File: src/rtl/core_wbu_ctrl.sv
// Write-back stage controller: selects the ALU/LSU/CSR result, stalls execute while a load
// is outstanding, and emits registered register-file write and commit pulses.
module core_wbu_ctrl #(
  parameter int XLEN          = 32,
  parameter int RA_W          = 5,
  parameter int LSU_TIMEOUT   = 256,
  parameter bit ZERO_SUPPRESS = 1'b1
) (
  input  logic            clk,
  input  logic            rst_n,
  input  logic            ex_valid,
  output logic            ex_ready,
  input  logic            ex_rd_wen,
  input  logic [RA_W-1:0] ex_rd_addr,
  input  logic [XLEN-1:0] ex_pc,
  input  logic            ex_lsu_used,
  input  logic            ex_csr_wr_en,
  input  logic [XLEN-1:0] ex_alu_result,
  input  logic [XLEN-1:0] ex_csr_result,
  input  logic            lsu_valid,
  input  logic [XLEN-1:0] lsu_result,
  output logic            wb_en,
  output logic [RA_W-1:0] wb_addr,
  output logic [XLEN-1:0] wb_data,
  output logic            commit_valid,
  output logic [XLEN-1:0] commit_pc,
  output logic            timeout_err
);

  // state    | meaning
  // IDLE     | ready for a retiring instruction
  // WAIT_LSU | load accepted, waiting for lsu_valid or timeout
  typedef enum logic {IDLE, WAIT_LSU} state_t;

  localparam bit TIMEOUT_EN = (LSU_TIMEOUT != 0);
  localparam int CW = TIMEOUT_EN ? $clog2(LSU_TIMEOUT + 1) : 1;
  localparam logic [CW-1:0] CNT_LAST = TIMEOUT_EN ? CW'(LSU_TIMEOUT - 1) : '0;

  state_t          state;
  logic [CW-1:0]   cnt;
  logic            pend_wen;
  logic [RA_W-1:0] pend_addr;
  logic [XLEN-1:0] pend_pc;

  logic            xfer;
  logic            eff_wen;
  logic [XLEN-1:0] sel_data;

  assign ex_ready = (state == IDLE);
  assign xfer     = ex_valid & ex_ready;
  assign eff_wen  = ex_rd_wen & ~(ZERO_SUPPRESS & (ex_rd_addr == '0));
  assign sel_data = ex_lsu_used  ? lsu_result    :
                    ex_csr_wr_en ? ex_csr_result : ex_alu_result;

  always_ff @(posedge clk or negedge rst_n) begin
    if (!rst_n) begin
      state        <= IDLE;
      cnt          <= '0;
      pend_wen     <= 1'b0;
      pend_addr    <= '0;
      pend_pc      <= '0;
      wb_en        <= 1'b0;
      wb_addr      <= '0;
      wb_data      <= '0;
      commit_valid <= 1'b0;
      commit_pc    <= '0;
      timeout_err  <= 1'b0;
    end else begin
      wb_en        <= 1'b0;
      commit_valid <= 1'b0;
      case (state)
        IDLE: begin
          if (xfer) begin
            if (!ex_lsu_used || lsu_valid) begin
              // wb_addr/wb_data only move when a write actually happens
              wb_en        <= eff_wen;
              commit_valid <= 1'b1;
              commit_pc    <= ex_pc;
              if (eff_wen) begin
                wb_addr <= ex_rd_addr;
                wb_data <= sel_data;
              end
            end else begin
              pend_wen  <= eff_wen;
              pend_addr <= ex_rd_addr;
              pend_pc   <= ex_pc;
              cnt       <= '0;
              state     <= WAIT_LSU;
            end
          end
        end
        WAIT_LSU: begin
          if (lsu_valid) begin
            wb_en        <= pend_wen;
            commit_valid <= 1'b1;
            commit_pc    <= pend_pc;
            if (pend_wen) begin
              wb_addr <= pend_addr;
              wb_data <= lsu_result;
            end
            state <= IDLE;
          end else if (TIMEOUT_EN && (cnt == CNT_LAST)) begin
            // aborted load still retires so the commit stream stays in order
            commit_valid <= 1'b1;
            commit_pc    <= pend_pc;
            timeout_err  <= 1'b1;
            state        <= IDLE;
          end else if (TIMEOUT_EN) begin
            cnt <= cnt + CW'(1);
          end
        end
        default: state <= IDLE;
      endcase
    end
  end

endmodule

File: config.mk
export PLATFORM = ihp-sg13g2
export DESIGN_NAME = core_wbu_ctrl
export DESIGN_NICKNAME = d
export VERILOG_FILES = /design/src/rtl/core_wbu_ctrl.sv
export SDC_FILE = /design/constraint.sdc
export NUM_CORES = 1
export LEC_CHECK = 0
export BUFFER_PORTS_ARGS = -buffer_cell sg13g2_buf_2
export CORE_ASPECT_RATIO = 1.2
export CORE_MARGIN = 35
export CORE_UTILIZATION = 42
export DETAILED_ROUTE_END_ITERATION = 6
export PLACE_DENSITY = 0.68
export RECOVER_POWER = 25
export SETUP_SLACK_MARGIN = 0.4
export SYNTH_ARGS = -nofsm -noshare
export SYNTH_HDL_FRONTEND = slang
export SYNTH_SLANG_ARGS = --single-unit
File: constraint.sdc
create_clock -name clk -period 2.8 [get_ports clk]
set_input_delay 0.56 -clock clk [delete_from_list [all_inputs] [get_ports clk]]
set_output_delay 0.56 -clock clk [all_outputs]
set_load 0.05 [all_outputs]
==> results of run 1 <==
## worst reg2reg max path, delay by kind of cell, from the launching register on
family   cells  stage delay (ps)
flops        1              250
buf+inv      4             1000
mux          2              340
## synth_stat cells (all sizes together)
cell type	n	area [um^2]
nand3b	1	12.70
nor2b	34	312.1
a22oi	5	54.24
a21oi	68	616.9
a21o	1	12.70
and2	1	10.89
inv	2	23.59
nand3	9	81.65
mux2	147	2667
nand2	10	72.58
nand4	4	43.55
dfrbpq	120	5879
or4	3	43.55
and4	2	29.03
or2	2	18.14
o21ai	5	45.36
nor2	37	268.5
buf	40	593.3
nand2b	3	32.66
nor4	1	10.89
## report_power, final
| part | total [mW] | switching [mW] | internal [mW] |
|---|---|---|---|
| sequential | 2.96 | 0.143 | 2.81 |
| combinational | 1.23 | 0.748 | 0.480 |
| clock | 2.34 | 0.644 | 1.70 |
## registers in the layout, indices dropped and copies added, names as in the netlist
name          count
commit_pc        32
wb_data          32
wb_en             1
pend_pc          32
state             1
commit_valid      1
pend_wen          1
pend_addr         5
wb_addr           5
timeout_err       1
cnt               9
## cell type report
cell class / count / area [um^2]
multi-input combinational: 333 / 4333
fill: 1298 / 10670
sequential: 120 / 5879
clock inverter: 8 / 43.55
inverter: 2 / 23.59
timing repair buffer: 283 / 2449
clock buffer: 49 / 1504
## final timing paths
kind,slack (ps),end,from
max,1100,commit_pc[4],state
min,280,timeout_err,timeout_err
max reg2reg,1100,commit_pc[4],state
min reg2reg,280,timeout_err,timeout_err
max in group asynchronous,1480,timeout_err,rst_n
min in group asynchronous,560,commit_pc[16],rst_n
## cell usage in the layout, fill, tap and decap left out, types with 2 or more instances in the layout
cell type | Yosys | routed
nand2b_1 | 2 | 2
dfrbpq_1 | 120 | 120
o21ai_1 | 5 | 5
buf_16 | 4 | 16
or2_1 | 2 | 2
buf_8 | 8 | 33
nand2_1 | 10 | 10
nor2_1 | 37 | 37
nand4_1 | 4 | 4
buf_2 | 7 | 214
nand3_1 | 9 | 9
nor2b_1 | 33 | 33
a21oi_1 | 68 | 68
inv_1 | 1 | 9
mux2_1 | 147 | 147
or4_1 | 3 | 3
and4_1 | 2 | 2
a22oi_1 | 5 | 5
buf_1 | 20 | 68
## per-layer routing
layer	wire, um	track usage [%]
Metal5	2	0
Metal3	13100	11.54
Metal2	13640	14.68
Metal4	169	0
## metrics by stage
step / utilization (%) / instances
2_1_floorplan: - / 495
3_3_place_gp: 50.94 / 738
3_5_place_dp: 50.94 / 738
4_1_cts: 57.16 / 795
5_1_grt: 57.15 / 795
6_report: 57.15 / 795
## logic make-up (layout without fill, tap and decap cells)
group,after synthesis,count (layout)
buffers and inverters,42,342
DFF,120,120
muxes,147,147
AOI/OAI and AO/OA,79,79
and+or+nand+nor,107,107
==> out/results.tsv, run 1 <==
metric	value	unit
hold_depth	1	
grt_max_degree	17	
netlist_area	10830	um^2
synth.area.mux_share	24.63	%
dp_worst_setup_slack	858.4	ps
synth.net_count	635	
core	24900	um^2
postCtsSetupBuffers	0	
die_area	53250	um^2
cp.required	3040	ps
synthToLayoutAreaGrowth	31.43	%
maxCapViolCount	0	
relSlewSlack	80.30	%
hold_slack	281.4	ps
crit_path_frequent_cell	buf_1	
cts_tree	built	
fin_crit_sh	60.59	%
place_congestion	0.6258	
fp-row-count	45	
dr.pass1.iters	4	
num_io_pins	213	
path_class	register to register	
htree_levels	5	
grt_pass1_vias	5042	
setup_violations	0	
ys_seq_elements	120	
grt_usage	6.484	%
synth-simple-area-share	8.646	%
fin_worst_skew	6.374	ps
die_x	216.6	um
yosysWarnings	1	
dp_hpwl	22340	um
numPortBuffers	212	
synth_cell_types	27	
ff2ff_path_depth	6	
critPathBufInv	4	
slowest_delay	280	ps
wl	26920	um
synth_compound_area_share	6.734	%
synth_comb_area_leader	multiplexers	
initial_utilization	43.48	%
clkLatencyLatePin	360	ps
drv_fanout	1	
first_iter_violations	194	
critical-path-top-delay-family	buffers and inverters	
ir_worst_vdd	6.163	mV
holdBufCountCts	0	
setup_ws	1103	ps
power.leakage	785.0	nW
grt_overflow	0	
clock-root-buffer	buf_8	
stdcell_area	14230	um^2
vias	4638	
final_net_count	929	
cp_cell_sequence	buf_1, buf_1, buf_1, buf_1, mux2_1, mux2_1	
critPathLaunchType	register	
violations	max-fanout violations	
drc_errors	0	
rsz0062_at_grt	false	
hold_violations	0	
slew_viol_final	0	
worstPathArrival	1940	ps
power	6.527	mW
slowest_stage	buf_1	
drive_gt1_share	33.71	%
ant_nets	0	
max_freq	589.4	MHz
die_h	245.9	um
grt_pass1_wl	38840	um
antenna_cells	0	
power_density	458.6	nW/um^2
cts_buffer_depth	3	
path_clk_slew	20	ps
avgSynthCellArea	21.88	um^2
post_dp_cell_area	12690	um^2
avgRoutedWirePerCell	33.86	um
hold_path.class	register to register	
antenna_found_initial	0	
synthXorXnorAreaFrac	0	%
tns	0	ps
worst_pin_slew	493.9	ps
end_kind	register	
crit_fanout	8	
viasPerCell	5.834	
ctsResizeCount	0	
numClockSinks	120	
ys_seq_area_share	54.29	%
num_tap_cells	0	
status	finished, violations left	
post-route-min-period	1697	ps
syn-instance-count	495	
critical_path_depth	6	
cts_inserted_buffers	49	
No activity file was read; power rests on OpenSTA's default activity.
==> run 2: changes to the inputs <==
==> constraint.sdc (replaced) <==
create_clock -name clk -period 1.7 [get_ports clk]
set_input_delay 0.34 -clock clk [delete_from_list [all_inputs] [get_ports clk]]
set_output_delay 0.34 -clock clk [all_outputs]
set_load 0.05 [all_outputs]
==> run 2 against run 1 <==
  * The run still ends with max-fanout violations unresolved
  * Non-clock buffer count grew 8
  * Critical path depth decreased by 3
  * Register-to-register slack worse by 620 ps
  * Count of clock-buffer cells in the layout unchanged
  * Clock skew up 3.3 ps
  * Sequential power increased by 65%
  * Wire length grew 1.9%
  * Die area stayed put
  * Final area is 1.4% higher
  * Flip-flop and latch count unchanged
  * Critical path type is now register to primary output
  * Critical endpoint is now ex_ready
  * Largest cell class unchanged
==> out/results.tsv, run 2 (synthesis gave the netlist of run 1 again) <==
metric	value	unit
swShare	23.72	%
synthToLayoutAreaGrowth	33.26	%
setup_ws	487.1	ps
dp_worst_setup_slack	192.8	ps
die_h	245.9	um
tns	0	ps
die_x	216.6	um
worst_pin_slew	257.9	ps
dr.pass1.iters	4	
viasPerCell	5.822	
drv_fanout	1	
reg.largest.list	commit_pc x32, pend_pc x32, wb_data x32	
num_io_pins	213	
hold_path.class	input pin to register	
cts_inserted_buffers	49	
hold_violations	0	
power_density	749.8	nW/um^2
hp-start	ex_pc[22]	
path_class	register to primary output	
crit_start	state	
final_net_count	937	
path_clk_slew	20	ps
antenna_cells	0	
fp-row-count	45	
avgRoutedWirePerCell	34.15	um
post-route-min-period	1213	ps
status	finished, violations left	
clkPwrFrac	36.0	%
dp_hpwl	22550	um
numPortBuffers	212	
ant_nets	0	
worstPathArrival	870	ps
stdcell_count	803	
power_frac_comb	18.9	%
numClockSinks	120	
ir_worst_vdd	17.09	mV
end_kind	primary output	
grt_pass1_vias	5087	
num_tap_cells	0	
fin_crit_sh	71.35	%
maxCapViolCount	0	
cts_tree	built	
stdcell_area	14430	um^2
antenna_found_initial	0	
power.leakage	785.2	nW
core	24900	um^2
grt_max_degree	17	
grt_usage	6.633	%
place_inst	742	
violations	max-fanout violations	
grt_overflow	0	
seq_power_share	45.1	%
grt_pass1_wl	39590	um
wl	27420	um
critPathLaunchType	register	
clock-root-buffer	buf_8	
crit_fanout	8	
metal4_length	356	um
route.metal3.wl	13270	um
metal2_length	13800	um
final_common_cell	buf_2	
cts_buffer_depth	3	
max_freq	824.4	MHz
vias	4675	
die_area	53250	um^2
place_congestion	0.6208	
final_cell_mix	buf_2 (219), mux2_1 (147), dfrbpq_1 (116)	
clkLatencyLatePin	360	ps
htree_levels	5	
slew_viol_final	0	
drc_errors	0	
n_fill_cell	1250	
p_sw	2.566	mW
post_dp_cell_area	12780	um^2
cp.required	1360	ps
fin_worst_skew	9.627	ps
hold_slack	180.9	ps
setup_violations	0	
r2r_start	cnt[3]	
first_iter_violations	185	
rsz0062_at_grt	true	
drive_gt1_share	36.24	%
relSlewSlack	89.71	%
holdBufCountCts	0	
p_int	8.252	mW
initial_utilization	43.48	%
-- run 2: routing by layer --
layer / global-route usage [%] / up-vias / part of all wire (%)
Metal5: 0 / - / 0
Metal2: 15.06 / 2173 / 50
Metal1: - / 2453 / -
Metal4: 0.01603 / 0 / 1.3
Metal3: 11.76 / 49 / 48
-- run 2: per-stage QoR --
step           util [%]  power (mW)
2_1_floorplan         -       6.225
3_3_place_gp      51.32       6.905
3_5_place_dp      51.32       6.947
4_1_cts           57.65       10.87
5_1_grt           57.95       11.19
6_report          57.95       10.82
-- run 2: repair_timing --
item,CTS,global route
pin swaps,1,1
endpoints found under the setup margin,43,49
setup buffers,1,3
resized for setup,10,17
-- run 2: final cells by class --
type | count | area (um^2) | share of cell area, %
Sequential cell | 120 | 5886 | 40.79
Multi-Input combinational cell | 333 | 4335 | 30.04
Timing Repair Buffer | 291 | 2638 | 18.28
Clock buffer | 49 | 1504 | 10.42
Clock inverter | 8 | 43.55 | 0.3018
Inverter | 2 | 23.59 | 0.1635
-- run 2: worst paths after layout --
check                                      to  slack, ps  cells after the start
worst max-delay path                 ex_ready        490                      3
max in group asynchronous        pend_addr[1]        830                      3
worst min-delay path              pend_pc[22]        180                      2
worst max register to register  commit_pc[18]        490                      6
worst min register to register       pend_wen        290                      2
min in group asynchronous        commit_pc[2]        490                      2
-- run 2: power by group through the flow --
stage | logic [mW] | registers, mW | clock network (mW)
floorplan | 0.691 | 5.53 | 0
global placement | 2.03 | 4.88 | 0
detailed placement | 2.06 | 4.89 | 0
CTS | 2.07 | 4.88 | 3.93
global route | 2.18 | 4.93 | 4.08
finish | 2.05 | 4.87 | 3.90
-- run 2: worst max-delay path: stages (launching register included) --
cell	delay [ps]
dfrbpq_2	230
inv_8	40
buf_2	120
buf_8	110
